`src/rtl/conv_layer_scheduler_if.sv`:
```
// Bus bundle between the conv layer scheduler and its weight memory, data buffer,
// MAC datapath and result consumer.
interface conv_layer_scheduler_if;
    logic       w_rd_en;
    logic [8:0] w_addr;
    logic [7:0] w_rdata;
    logic       d_rd_en;
    logic [8:0] d_addr;
    logic [7:0] d_rdata;
    logic       mac_w_valid;
    logic [7:0] mac_weight;
    logic [7:0] mac_bias;
    logic       mac_d_valid;
    logic [7:0] mac_data;
    logic [4:0] mac_idx;
    logic [7:0] mac_result;
    logic       mac_rvalid;
    logic       out_valid;
    logic [7:0] out_data;
    logic [1:0] out_kernel;
    logic [5:0] out_pos;
    logic       out_ready;

    modport master (
        output w_rd_en, w_addr, input w_rdata,
        output d_rd_en, d_addr, input d_rdata,
        output mac_w_valid, mac_weight, mac_bias, mac_d_valid, mac_data, mac_idx,
        input  mac_result, mac_rvalid,
        output out_valid, out_data, out_kernel, out_pos,
        input  out_ready
    );

    modport slave (
        input  w_rd_en, w_addr, output w_rdata,
        input  d_rd_en, d_addr, output d_rdata,
        input  mac_w_valid, mac_weight, mac_bias, mac_d_valid, mac_data, mac_idx,
        output mac_result, mac_rvalid,
        input  out_valid, out_data, out_kernel, out_pos,
        output out_ready
    );
endinterface

```
`src/rtl/conv_layer_scheduler.sv`:
```
// Sequencer for the 1-D conv layer MAC: loads weights/bias per kernel, streams one
// window per output position into the MAC and hands each result out on ready/valid.
module conv_layer_scheduler #(
    parameter int KERNEL_SIZE  = 32,
    parameter int DATA_LENGTH  = 512,
    parameter int STRIDE       = 8,
    parameter int KERNEL_NUM   = 4,
    parameter int DATA_WIDTH   = 8,
    parameter int WEIGHT_WIDTH = 8,
    parameter int BIAS_WIDTH   = 8
) (
    input  logic clk,
    input  logic rst,
    input  logic start,
    output logic busy,
    output logic done,
    conv_layer_scheduler_if.master bus
);
    localparam int NPOS = (DATA_LENGTH - KERNEL_SIZE) / STRIDE + 1;
    localparam int IW   = $clog2(KERNEL_SIZE + 1);
    localparam int MIW  = $clog2(KERNEL_SIZE);
    localparam int KW   = $clog2(KERNEL_NUM);
    localparam int PW   = $clog2(NPOS);

    typedef enum logic [2:0] {IDLE, LOAD_W, LOAD_B, LOAD_D, WAIT_MAC, OUTPUT, FINISH} state_t;
    state_t state, state_n;

    logic [IW-1:0]           i;
    logic [KW-1:0]           k;
    logic [PW-1:0]           p;
    logic                    w_pend, b_pend, d_pend;
    logic [MIW-1:0]          idx_pend, idx_q;
    logic                    w_valid_q, d_valid_q;
    logic [WEIGHT_WIDTH-1:0] weight_q;
    logic [BIAS_WIDTH-1:0]   bias_q;
    logic [DATA_WIDTH-1:0]   data_q, result_q;
    logic                    last_tap, drained, w_rd, d_rd;

    assign last_tap = (i == IW'(KERNEL_SIZE - 1));
    // The result only counts once the final sample has left the forwarding pipeline.
    assign drained  = !d_pend && !d_valid_q;

    always_ff @(posedge clk or posedge rst) begin
        if (rst) state <= IDLE;
        else     state <= state_n;
    end

    always_comb begin
        state_n = state;
        busy    = 1'b0;
        done    = 1'b0;
        w_rd    = 1'b0;
        d_rd    = 1'b0;
        case (state)
            IDLE:     if (start) state_n = LOAD_W;
            LOAD_W: begin
                busy = 1'b1;
                w_rd = 1'b1;
                if (last_tap) state_n = LOAD_B;
            end
            LOAD_B: begin
                busy    = 1'b1;
                w_rd    = 1'b1;
                state_n = LOAD_D;
            end
            LOAD_D: begin
                busy = 1'b1;
                d_rd = 1'b1;
                if (last_tap) state_n = WAIT_MAC;
            end
            WAIT_MAC: begin
                busy = 1'b1;
                if (bus.mac_rvalid && drained) state_n = OUTPUT;
            end
            OUTPUT: begin
                busy = 1'b1;
                if (bus.out_ready) begin
                    if (p != PW'(NPOS - 1))            state_n = LOAD_D;
                    else if (k != KW'(KERNEL_NUM - 1)) state_n = LOAD_W;
                    else                               state_n = FINISH;
                end
            end
            FINISH: begin
                done    = 1'b1;
                state_n = IDLE;
            end
            default: state_n = IDLE;
        endcase
    end

    always_ff @(posedge clk or posedge rst) begin
        if (rst) begin
            i         <= '0;
            k         <= '0;
            p         <= '0;
            w_pend    <= 1'b0;
            b_pend    <= 1'b0;
            d_pend    <= 1'b0;
            idx_pend  <= '0;
            idx_q     <= '0;
            w_valid_q <= 1'b0;
            d_valid_q <= 1'b0;
            weight_q  <= '0;
            bias_q    <= '0;
            data_q    <= '0;
            result_q  <= '0;
        end else begin
            w_pend    <= (state == LOAD_W);
            b_pend    <= (state == LOAD_B);
            d_pend    <= (state == LOAD_D);
            w_valid_q <= w_pend;
            d_valid_q <= d_pend;
            if (state == LOAD_W || state == LOAD_D) idx_pend <= i[MIW-1:0];
            if (w_pend || d_pend) idx_q <= idx_pend;
            if (w_pend) weight_q <= bus.w_rdata;
            if (b_pend) bias_q   <= bus.w_rdata;
            if (d_pend) data_q   <= bus.d_rdata;
            if (state == WAIT_MAC && bus.mac_rvalid && drained) result_q <= bus.mac_result;

            case (state)
                IDLE: if (start) begin
                    i <= '0;
                    k <= '0;
                    p <= '0;
                end
                LOAD_W: i <= last_tap ? IW'(KERNEL_SIZE) : i + 1'b1;
                LOAD_B: i <= '0;
                LOAD_D: i <= last_tap ? '0 : i + 1'b1;
                OUTPUT: if (bus.out_ready) begin
                    i <= '0;
                    if (p != PW'(NPOS - 1)) p <= p + 1'b1;
                    else begin
                        p <= '0;
                        if (k != KW'(KERNEL_NUM - 1)) k <= k + 1'b1;
                    end
                end
                FINISH: begin
                    k <= '0;
                    p <= '0;
                end
                default: ;
            endcase
        end
    end

    assign bus.w_rd_en     = w_rd;
    assign bus.w_addr      = w_rd ? 9'(int'(k) * (KERNEL_SIZE + 1) + int'(i)) : '0;
    assign bus.d_rd_en     = d_rd;
    assign bus.d_addr      = d_rd ? 9'(int'(p) * STRIDE + int'(i)) : '0;
    assign bus.mac_w_valid = w_valid_q;
    assign bus.mac_weight  = weight_q;
    assign bus.mac_bias    = bias_q;
    assign bus.mac_d_valid = d_valid_q;
    assign bus.mac_data    = data_q;
    assign bus.mac_idx     = idx_q;
    assign bus.out_valid   = (state == OUTPUT);
    assign bus.out_data    = result_q;
    assign bus.out_kernel  = k;
    assign bus.out_pos     = p;
endmodule
```
`src/flat_wrapper.sv`:
```
// flat-port wrapper written by rule: the top's interface ports become plain ports
module conv_layer_scheduler_flat 
#(
    parameter int KERNEL_SIZE  = 32,
    parameter int DATA_LENGTH  = 512,
    parameter int STRIDE       = 8,
    parameter int KERNEL_NUM   = 4,
    parameter int DATA_WIDTH   = 8,
    parameter int WEIGHT_WIDTH = 8,
    parameter int BIAS_WIDTH   = 8
)
  (clk, rst, start, busy, done, bus_w_rd_en, bus_w_addr, bus_w_rdata, bus_d_rd_en, bus_d_addr, bus_d_rdata, bus_mac_w_valid, bus_mac_weight, bus_mac_bias, bus_mac_d_valid, bus_mac_data, bus_mac_idx, bus_mac_result, bus_mac_rvalid, bus_out_valid, bus_out_data, bus_out_kernel, bus_out_pos, bus_out_ready);
  conv_layer_scheduler_if bus_i ();
  input  logic clk;
  input  logic rst;
  input  logic start;
  output logic busy;
  output logic done;
  output wire logic [$bits(bus_i.w_rd_en)-1:0] bus_w_rd_en;
  output wire logic [$bits(bus_i.w_addr)-1:0] bus_w_addr;
  input wire logic [$bits(bus_i.w_rdata)-1:0] bus_w_rdata;
  output wire logic [$bits(bus_i.d_rd_en)-1:0] bus_d_rd_en;
  output wire logic [$bits(bus_i.d_addr)-1:0] bus_d_addr;
  input wire logic [$bits(bus_i.d_rdata)-1:0] bus_d_rdata;
  output wire logic [$bits(bus_i.mac_w_valid)-1:0] bus_mac_w_valid;
  output wire logic [$bits(bus_i.mac_weight)-1:0] bus_mac_weight;
  output wire logic [$bits(bus_i.mac_bias)-1:0] bus_mac_bias;
  output wire logic [$bits(bus_i.mac_d_valid)-1:0] bus_mac_d_valid;
  output wire logic [$bits(bus_i.mac_data)-1:0] bus_mac_data;
  output wire logic [$bits(bus_i.mac_idx)-1:0] bus_mac_idx;
  input wire logic [$bits(bus_i.mac_result)-1:0] bus_mac_result;
  input wire logic [$bits(bus_i.mac_rvalid)-1:0] bus_mac_rvalid;
  output wire logic [$bits(bus_i.out_valid)-1:0] bus_out_valid;
  output wire logic [$bits(bus_i.out_data)-1:0] bus_out_data;
  output wire logic [$bits(bus_i.out_kernel)-1:0] bus_out_kernel;
  output wire logic [$bits(bus_i.out_pos)-1:0] bus_out_pos;
  input wire logic [$bits(bus_i.out_ready)-1:0] bus_out_ready;
  assign bus_w_rd_en = bus_i.w_rd_en;
  assign bus_w_addr = bus_i.w_addr;
  assign bus_i.w_rdata = bus_w_rdata;
  assign bus_d_rd_en = bus_i.d_rd_en;
  assign bus_d_addr = bus_i.d_addr;
  assign bus_i.d_rdata = bus_d_rdata;
  assign bus_mac_w_valid = bus_i.mac_w_valid;
  assign bus_mac_weight = bus_i.mac_weight;
  assign bus_mac_bias = bus_i.mac_bias;
  assign bus_mac_d_valid = bus_i.mac_d_valid;
  assign bus_mac_data = bus_i.mac_data;
  assign bus_mac_idx = bus_i.mac_idx;
  assign bus_i.mac_result = bus_mac_result;
  assign bus_i.mac_rvalid = bus_mac_rvalid;
  assign bus_out_valid = bus_i.out_valid;
  assign bus_out_data = bus_i.out_data;
  assign bus_out_kernel = bus_i.out_kernel;
  assign bus_out_pos = bus_i.out_pos;
  assign bus_i.out_ready = bus_out_ready;
  conv_layer_scheduler #(.KERNEL_SIZE(KERNEL_SIZE), .DATA_LENGTH(DATA_LENGTH), .STRIDE(STRIDE), .KERNEL_NUM(KERNEL_NUM), .DATA_WIDTH(DATA_WIDTH), .WEIGHT_WIDTH(WEIGHT_WIDTH), .BIAS_WIDTH(BIAS_WIDTH)) u_core (.clk(clk), .rst(rst), .start(start), .busy(busy), .done(done), .bus(bus_i));
endmodule
```
`config.mk`:
```
export PLATFORM = asap7
export DESIGN_NAME = conv_layer_scheduler_flat
export DESIGN_NICKNAME = d
export VERILOG_FILES = /design/src/rtl/conv_layer_scheduler_if.sv /design/src/rtl/conv_layer_scheduler.sv /design/src/flat_wrapper.sv
export SDC_FILE = /design/constraint.sdc
export NUM_CORES = 1
export LEC_CHECK = 0
export BUFFER_PORTS_ARGS = -buffer_cell BUFx2_ASAP7_75t_R
export CAP_MARGIN = 40
export CORE_AREA = 1 1 9 13.2
export CORNER = WC
export DETAILED_ROUTE_END_ITERATION = 8
export DIE_AREA = 0 0 10 14.2
export GPL_ROUTABILITY_DRIVEN = 0
export PLACE_DENSITY_LB_ADDON = 0.12
export SLEW_MARGIN = 20
export SYNTH_ARGS = -nofsm -noshare
export SYNTH_HDL_FRONTEND = slang
export SYNTH_SLANG_ARGS = --single-unit
```
`constraint.sdc`:
```
# times in ps, capacitances in fF
create_clock -name clk -period 556 [get_ports clk]
set_input_delay 55.6 -clock clk [delete_from_list [all_inputs] [get_ports clk]]
set_output_delay 55.6 -clock clk [all_outputs]
set_load 5 [all_outputs]
```
==> results of run 1 <==
## what timing repair did
item	4_1_cts	5_1_grt
pin swaps	3	1
hold endpoints to repair	32	0
gates resized for setup	7	1
hold buffers	24	0
endpoints found under the setup margin	6	8
setup buffers	6	1
## metrics by stage
step,hold slack (ps),setup slack [ps],std cells
6_report,13.16,-10.45,648
5_1_grt,12.56,-29.27,648
4_1_cts,15.48,-11.40,647
3_5_place_dp,87.99,42.48,601
3_3_place_gp,87.11,45.85,601
2_1_floorplan,65.47,41.37,428
## worst max path at each step
stage	endpoint	cells after the start	slack, ps	from
detailed placement	bus_w_addr[6]	8	42	u_core.bus.out_kernel[0]$_DFFE_PP0P_
CTS	bus_w_addr[6]	8	-11	u_core.bus.out_kernel[0]$_DFFE_PP0P_
global route	bus_w_addr[6]	8	-29	u_core.i[0]$_DFFE_PP0P_
floorplan	bus_w_addr[6]	7	41	u_core.i[0]$_DFFE_PP0P_
global placement	bus_w_addr[6]	8	46	u_core.bus.out_kernel[0]$_DFFE_PP0P_
finish	bus_w_addr[6]	8	-10	u_core.bus.out_kernel[0]$_DFFE_PP0P_
## final cells by class
cell class / count / share of cell area, %
inverter: 63 / 4.291
clock buffer: 12 / 2.079
tap: 88 / 3.893
multi-input combinational: 215 / 32.74
timing repair buffer: 137 / 15.39
tie: 65 / 4.313
sequential: 64 / 36.81
clock inverter: 4 / 0.4866
## layer usage
layer  share of wire, %  track usage (%)  up-vias
M6                    0                0        0
M7                    0                0        -
M1                    -                -     1465
M5                  5.4            4.061        0
M2                   32            16.32     2015
M3                   53            19.40      208
M4                  9.5            3.317       71
## logic make-up (layout without fill, tap and decap cells)
group / Yosys count / in the layout / synth area share, %
AOI/OAI and AO/OA: 83 / 83 / 17.36
and+or+nand+nor: 118 / 118 / 20.89
DFF: 64 / 64 / 48.13
buffers and inverters: 84 / 216 / 8.996
xor gates and xnor gates: 9 / 9 / 2.864
adders and majority gates: 5 / 5 / 1.591
other: 2 / 65 / 0.1736
## cell usage in the layout, fill, tap and decap left out, drive strengths merged
master / instances
XOR2: 3
AOI21: 7
MAJ: 3
TIELO: 1
AO32: 1
AND4: 1
NAND2: 30
OR5: 3
AO22: 1
AO21: 28
FA: 2
OR2: 9
XNOR2: 6
OA211: 4
OA21: 28
AO221: 1
OAI21: 9
TIEHI: 64
OR3: 7
AOI211: 2
INV: 67
AOI22: 1
AND2: 34
DFFASRHQN: 64
OA31: 1
NOR2: 12
OR4: 3
BUF: 149
AND3: 19
## sequential cells by signal (all words and copies together), names as in the netlist
| register | cells |
|---|---|
| u_core.b_pend | 1 |
| u_core.bus.mac_bias | 8 |
| u_core.bus.mac_d_valid | 1 |
| u_core.bus.mac_data | 8 |
| u_core.bus.mac_idx | 5 |
| u_core.bus.mac_w_valid | 1 |
| u_core.bus.mac_weight | 8 |
| u_core.bus.out_data | 8 |
| u_core.bus.out_kernel | 2 |
| u_core.bus.out_pos | 6 |
| u_core.d_pend | 1 |
| u_core.i | 6 |
| u_core.idx_pend | 5 |
| u_core.state | 3 |
| u_core.w_pend | 1 |
## power groups by stage
stage | Combinational (uW) | Clock, uW | Sequential, uW
2_1_floorplan | 289 | 0 | 196
3_3_place_gp | 344 | 0 | 205
3_5_place_dp | 346 | 0 | 206
4_1_cts | 357 | 76.3 | 201
5_1_grt | 371 | 79.8 | 205
6_report | 356 | 75.5 | 201
## critical path: stages (launching register included)
cell         delay, ps
DFFASRHQNx1         96
OR2x2               45
FAx1                42
INVx1               28
OR4x1               61
MAJx2               49
XNOR2x2             46
AND2x4              27
BUFx6f              27
==> impl_metrics.tcl, run 1 <==
set metrics [dict create \
    grt_pass1_wl_mm 1.609 \
    yosysMostFrequentCell "DFFASRHQNx1" \
    internal_power_uw 357.3 \
    async_flop_share_pct 100.0 \
    hp-class "in2async" \
    powerDensity_mw_per_mm2 9592 \
    die_h_microns 14.20 \
    synth_ff_type "DFFASRHQNx1" \
    synth_top_area_share_pct 48.13 \
    slew_headroom_pct 29.91 \
    hpwl_microns 754.3 \
    power_switching_share_pct 43.37 \
    utilization_pct 69.90 \
    avgRoutedWirePerCell_microns 1.542 \
    fin_nets 586 \
    p_switching_uw 274.2 \
    synthesis.instances 365 \
    clkPwrFrac_pct 11.9 \
    synth_seq_cells 64 \
    rr_endpoint "u_core.state[0]$_DFFE_PP0P_" \
    max_freq_ghz 1.765 \
    num_vias 3759 \
    setup_ws_ps -10.45 \
    cts_buffer_depth 2 \
    wl_m4_microns 95 \
    synthDistinctLibCells 34 \
    power_uw 632.2 \
    fin_crit_ps 566.4 \
    grt_use_total_pct 8.863 \
    r2r_cells 5 \
    slew_viol_final 0 \
    grt_start_max_net_pins 50 \
    yosysSeqAreaShare_pct 48.13 \
    avgSynthCellArea_sq_um 0.1381 \
    status "finished, violations left" \
    seq_power_share_pct 31.8 \
    leakage_uw 0.6940 \
    worst_setup_path_start_kind "register" \
    tightest_slew_ps 224.3 \
    critPathRequiredTime_ps 500 \
    rsz0062_at_grt "true" \
    die_x_microns 10 \
    r2r-start "u_core.bus.out_pos[4]$_DFFE_PP0P_" \
    finalHoldViolations 0 \
    fillers 554 \
    finalSetupTns_ps -13.01 \
    arrival_ps 511 \
    synth_warnings 1 \
    ir_drop_uv 2450 \
    layout-drive-gt1-share_pct 43.75 \
    htreeDepth 3 \
    synth_area_leaders "DFFASRHQNx1 (48%), AND2x2 (5.7%), OA21x2 (5.7%)" \
    pwr-share-comb_pct 56.2 \
    tritoncts "done" \
    post-route-drc-count 0 \
    worstSkewPairLatency_ps 90 \
    violations "setup timing" \
    design.core.area_sq_um 94.30 \
    start_util_pct 53.45 \
    dr.pass1.iters 4 \
    regArea_sq_um 24.26 \
    wl_m2_microns 321 \
    dr.first_iter.drc_count 88 \
    cts_buffers 9 \
    ys_top_cells_by_count "DFFASRHQNx1 (64), INVx1 (61), AND2x2 (33)" \
    clkTransAtPathRegs_ps 34 \
    path_class "reg2out" \
    cp-end-kind "output port" \
    gr-total-overflow 0 \
    port_buffers 97 \
    r2r_slack_ps 87 \
    skew_ps 5.742 \
    rows 44 \
    syn_to_final_growth_pct 30.78 \
    syn_area_sq_um 50.40 \
    viasPerCell 5.801 \
    wl_m3_microns 526 \
    placed_cell_area_sq_um 61.75 \
    cts_root_buf "BUFx4" \
    design_area_sq_um 65.92 \
    diodes 0 \
    synth_top_area_cell "DFFASRHQNx1" \
    cts.sinks 64 \
    finalSetupViolations 2 \
    ant_nets 0 \
    design.portCount 99 \
    path_max_fanout 2 \
    grt_pass1_vias 3661 \
    multi_input_area_sq_um 21.58 \
    drv_cap 0 \
    die_area_sq_um 142.0 \
    fin_crit_sh_pct 101.9 \
    drt_wl_total_microns 999 \
]
No activity file was read; power rests on OpenSTA's default activity.
==> run 2: changes to the inputs <==
--- a/config.mk
+++ b/config.mk
@@ -7,10 +7,10 @@
 export LEC_CHECK = 0
 export BUFFER_PORTS_ARGS = -buffer_cell BUFx2_ASAP7_75t_R
 export CAP_MARGIN = 40
-export CORE_AREA = 1 1 9 13.2
+export CORE_AREA = 1 1 10.2 14.9
 export CORNER = WC
 export DETAILED_ROUTE_END_ITERATION = 8
-export DIE_AREA = 0 0 10 14.2
+export DIE_AREA = 0 0 11.2 15.9
 export GPL_ROUTABILITY_DRIVEN = 0
 export PLACE_DENSITY_LB_ADDON = 0.12
 export SLEW_MARGIN = 20
==> impl_metrics.tcl, run 2 (same netlist as run 1, synthesis figures left out) <==
set metrics [dict create \
    status "finished, violations left" \
    violations "setup timing" \
    multi_input_area_sq_um 21.59 \
    worstSetupStartpoint "u_core.i[0]$_DFFE_PP0P_" \
    hpwl_microns 814.5 \
    grt_use_total_pct 7.568 \
    layout-drive-gt1-share_pct 43.83 \
    diodes 0 \
    design.portCount 99 \
    grt_pass1_wl_mm 1.721 \
    slew_headroom_pct 30.01 \
    rsz0062_at_grt "true" \
    utilization_pct 52.79 \
    grt_pass1_vias 3767 \
    r2r-start "u_core.bus.out_pos[4]$_DFFE_PP0P_" \
    finalHoldViolations 0 \
    viasPerCell 5.648 \
    final_common_cell "BUFx2" \
    fillers 733 \
    port_buffers 97 \
    grt_start_max_net_pins 45 \
    dr.pass1.iters 2 \
    cts_root_buf "BUFx4" \
    cts_buffer_depth 2 \
    setup_ws_ps -17.30 \
    arrival_ps 518 \
    fin_nets 586 \
    worst_setup_path_start_kind "register" \
    hp-class "in2async" \
    critPathRequiredTime_ps 500 \
    cts_buffers 9 \
    syn_to_final_growth_pct 31.62 \
    dr.first_iter.drc_count 73 \
    gr-total-overflow 0 \
    skew_ps 5.396 \
    avgRoutedWirePerCell_microns 1.620 \
    worstSkewPairLatency_ps 89 \
    powerDensity_mw_per_mm2 9581 \
    design.core.area_sq_um 125.7 \
    die_h_microns 15.90 \
    cp-end-kind "output port" \
    ir_drop_uv 2320 \
    max_freq_ghz 1.744 \
    ant_nets 0 \
    finalSetupViolations 3 \
    r2r_cells 5 \
    num_vias 3733 \
    drt_wl_total_mm 1.071 \
    rows 51 \
    tightest_slew_ps 224.0 \
    most-common-layout-cells "BUFx2 (133), DFFASRHQNx1 (64), TIEHIx1 (64), INVx1 (59), AND2x2 (32)" \
    die_area_sq_um 178.1 \
    die_x_microns 11.20 \
    drv_cap 0 \
    slew_viol_final 0 \
    fin_crit_sh_pct 103.1 \
    path_class "reg2out" \
    clkTransAtPathRegs_ps 32 \
    path_max_fanout 2 \
    start_util_pct 40.11 \
    leakage_uw 0.6943 \
    tritoncts "done" \
    rr_endpoint "u_core.state[0]$_DFFE_PP0P_" \
    fin_crit_ps 573.3 \
    pre_cts_ws_ps 42.87 \
    cts.sinks 64 \
    finalSetupTns_ps -30.27 \
    htreeDepth 3 \
    whs_ps 11.05 \
    r2r_slack_ps 88 \
    post-route-drc-count 0 \
    regArea_sq_um 24.26 \
]
-- run 2: power breakdown --
group          internal [uW]  total, uW  switching, uW
Clock                   40.5       77.0           36.5
Sequential               166        201           35.3
Combinational            155        357            202
-- run 2: layout make-up --
type / instances / share of cell area (%)
sequential: 64 / 36.57
multi-input combinational: 215 / 32.55
timing repair buffer: 137 / 15.30
tap: 102 / 4.484
tie: 65 / 4.286
inverter: 63 / 4.264
clock buffer: 13 / 2.330
clock inverter: 2 / 0.2198
-- run 2: through the flow --
stage,area [sq um],cells,total power [uW]
floorplan,53.16,428,485.2
global placement,62.37,618,554.5
detailed placement,62.37,618,556.7
CTS,66.15,659,639.6
global route,66.34,661,661.2
finish,66.34,661,635.6
-- run 2: how the worst max path moves through the flow --
stage	endpoint	slack, ps	cells past startpoint
after floorplan	bus_w_addr[6]	41	7
after global placement	bus_w_addr[6]	48	8
after detailed placement	bus_w_addr[6]	43	8
after CTS	bus_w_addr[6]	-21	8
after global routing	bus_w_addr[6]	-34	8
final	bus_w_addr[6]	-17	8
-- run 2: layer usage --
layer	wire length (microns)	up-vias	track usage, %	share of wire [%]
M7	0	-	0	0
M4	88	59	2.909	8.2
M5	58	0	2.758	5.4
M3	567	198	16.94	53
M1	-	1464	-	-
M6	0	0	0	0
M2	358	2012	14.09	33
-- run 2: repair_timing --
action / 4_1_cts / 5_1_grt
hold buffers: 24 / 0
setup endpoints to repair: 3 / 17
pin swaps: 4 / 1
gates resized for setup: 7 / 3
setup buffers: 2 / 2
hold endpoints to repair: 32 / 0
-- run 2: critical path, stage by stage, from the launching register on --
cell	delay (ps)
DFFASRHQNx1	95
OR2x2	45
FAx1	39
INVx1	29
OR4x1	67
MAJx2	53
XNOR2x2	46
AND2x4	27
BUFx6f	27
==> run 3: changes to the inputs <==
--- a/config.mk
+++ b/config.mk
@@ -13,6 +13,8 @@
 export DIE_AREA = 0 0 11.2 15.9
 export GPL_ROUTABILITY_DRIVEN = 0
 export PLACE_DENSITY_LB_ADDON = 0.12
+export SETUP_SLACK_MARGIN = 10.0
+export SKIP_CTS_REPAIR_TIMING = 1
 export SLEW_MARGIN = 20
 export SYNTH_ARGS = -nofsm -noshare
 export SYNTH_HDL_FRONTEND = slang
==> impl_metrics.tcl, run 3 (same netlist as run 1, synthesis figures left out) <==
set metrics [dict create \
    clkTransAtPathRegs_ps 32 \
    most-common-layout-cells "BUFx2 (135), DFFASRHQNx1 (64), TIEHIx1 (64), INVx1 (59), AND2x2 (32)" \
    arrival_ps 533 \
    layout-drive-gt1-share_pct 44.23 \
    ir_drop_uv 2319 \
    seq_power_share_pct 31.1 \
    diodes 0 \
    grt_start_max_net_pins 45 \
    design.core.area_sq_um 125.7 \
    design.portCount 99 \
    finalSetupViolations 3 \
    port_buffers 97 \
    fillers 734 \
    rsz0062_at_grt "true" \
    critPathRequiredTime_ps 500 \
    ant_nets 0 \
    die_x_microns 11.20 \
    multi_input_area_sq_um 21.59 \
    hp-class "in2async" \
    utilization_pct 53.09 \
    htreeDepth 3 \
    worst_setup_path_start_kind "register" \
    pwr-share-comb_pct 56.9 \
    gr-total-overflow 0 \
    drt_wl_total_mm 1.077 \
    dr.pass1.iters 2 \
    die_area_sq_um 178.1 \
    internal_power_uw 364.4 \
    cp-end-kind "output port" \
    worstSkewPairLatency_ps 89 \
    slew_viol_final 0 \
    regArea_sq_um 24.26 \
    fin_crit_sh_pct 105.9 \
    grt_pass1_vias 3643 \
    cts_root_buf "BUFx4" \
    drv_cap 0 \
    max_freq_ghz 1.699 \
    finalHoldViolations 0 \
    viasPerCell 5.633 \
    dr.first_iter.drc_count 75 \
    skew_ps 5.166 \
    rows 51 \
    start_util_pct 40.11 \
    path_class "reg2out" \
    clkPwrFrac_pct 12.0 \
    grt_use_total_pct 7.496 \
    violations "setup timing" \
    hpwl_microns 814.5 \
    path_max_fanout 3 \
    slew_headroom_pct 30.41 \
    fin_nets 590 \
    grt_pass1_wl_mm 1.696 \
    post-route-drc-count 0 \
    cts_buffers 9 \
    avgRoutedWirePerCell_microns 1.620 \
    setup_ws_ps -32.64 \
    fin_crit_ps 588.6 \
    whs_ps 11.44 \
    tritoncts "done" \
    leakage_uw 0.7018 \
    final_common_cell "BUFx2" \
    syn_to_final_growth_pct 32.37 \
    num_vias 3746 \
    status "finished, violations left" \
    cts_buffer_depth 2 \
    cts.sinks 64 \
    tightest_slew_ps 222.7 \
    power_switching_share_pct 42.88 \
    die_h_microns 15.90 \
    p_switching_uw 274.0 \
    powerDensity_mw_per_mm2 9580 \
]
## run 3: cell count changes in the layout (fill, tap and decap cells not counted), sizes merged
cell	delta
BUF	+4
## run 3: worst paths after layout
| kind | start | end | slack (ps) | cells after the start |
|---|---|---|---|---|
| max | u_core.i[0]$_DFFE_PP0P_ | bus_w_addr[6] | -33 | 8 |
| min | rst | u_core.bus.out_data[1]$_DFFE_PP0P_ | 11 | 2 |
| max reg2reg | u_core.bus.out_pos[4]$_DFFE_PP0P_ | u_core.state[0]$_DFFE_PP0P_ | 88 | 5 |
| min reg2reg | u_core.idx_pend[4]$_DFFE_PP0P_ | u_core.idx_pend[4]$_DFFE_PP0P_ | 88 | 1 |
| max in group asynchronous | rst | u_core.bus.mac_weight[6]$_DFFE_PP0P_ | 387 | 3 |
| min in group clk | bus_d_rdata[6] | u_core.bus.mac_data[6]$_DFFE_PP0P_ | 19 | 3 |
## run 3: cell type report
cell class | count | area share, %
timing repair buffer | 141 | 15.78
sequential | 64 | 36.36
clock buffer | 13 | 2.316
inverter | 63 | 4.240
multi-input combinational | 215 | 32.36
tie | 65 | 4.261
clock inverter | 2 | 0.2185
tap | 102 | 4.458
## run 3: worst max-delay path, cell delays in order, from the launching register on
cell         delay [ps]
DFFASRHQNx1          95
OR2x2                46
FAx1                 50
INVx1                31
OR4x1                67
MAJx2                52
XNOR2x2              46
AND2x4               27
BUFx6f               27
## run 3: power by group through the flow
| stage | clock network, uW | registers (uW) | logic (uW) |
|---|---|---|---|
| 6_report | 76.8 | 198 | 364 |
| 4_1_cts | 79.0 | 201 | 354 |
| 3_3_place_gp | 0 | 204 | 351 |
| 3_5_place_dp | 0 | 204 | 352 |
| 5_1_grt | 82.2 | 202 | 381 |
| 2_1_floorplan | 0 | 196 | 289 |
## run 3: per-layer routing
layer	up-vias	share of wire [%]	wire [microns]	global-route usage, %
M1	1472	-	-	-
M2	2019	34	363	14.00
M3	198	53	568	16.42
M4	57	8.0	86	2.978
M5	0	5.5	59	3.062
M6	0	0	0	0
M7	-	0	0	0
## run 3: through the flow
stage / TNS, ps / power [uW] / setup slack (ps) / area, sq um / cells
2_1_floorplan: 0 / 485.2 / 41.37 / 53.16 / 428
3_3_place_gp: 0 / 554.5 / 48.02 / 62.37 / 618
3_5_place_dp: 0 / 556.7 / 42.87 / 62.37 / 618
4_1_cts: -114.9 / 634.6 / -60.68 / 64.06 / 633
5_1_grt: -136.4 / 665.2 / -47.54 / 66.72 / 665
6_report: -75.79 / 639.1 / -32.64 / 66.72 / 665
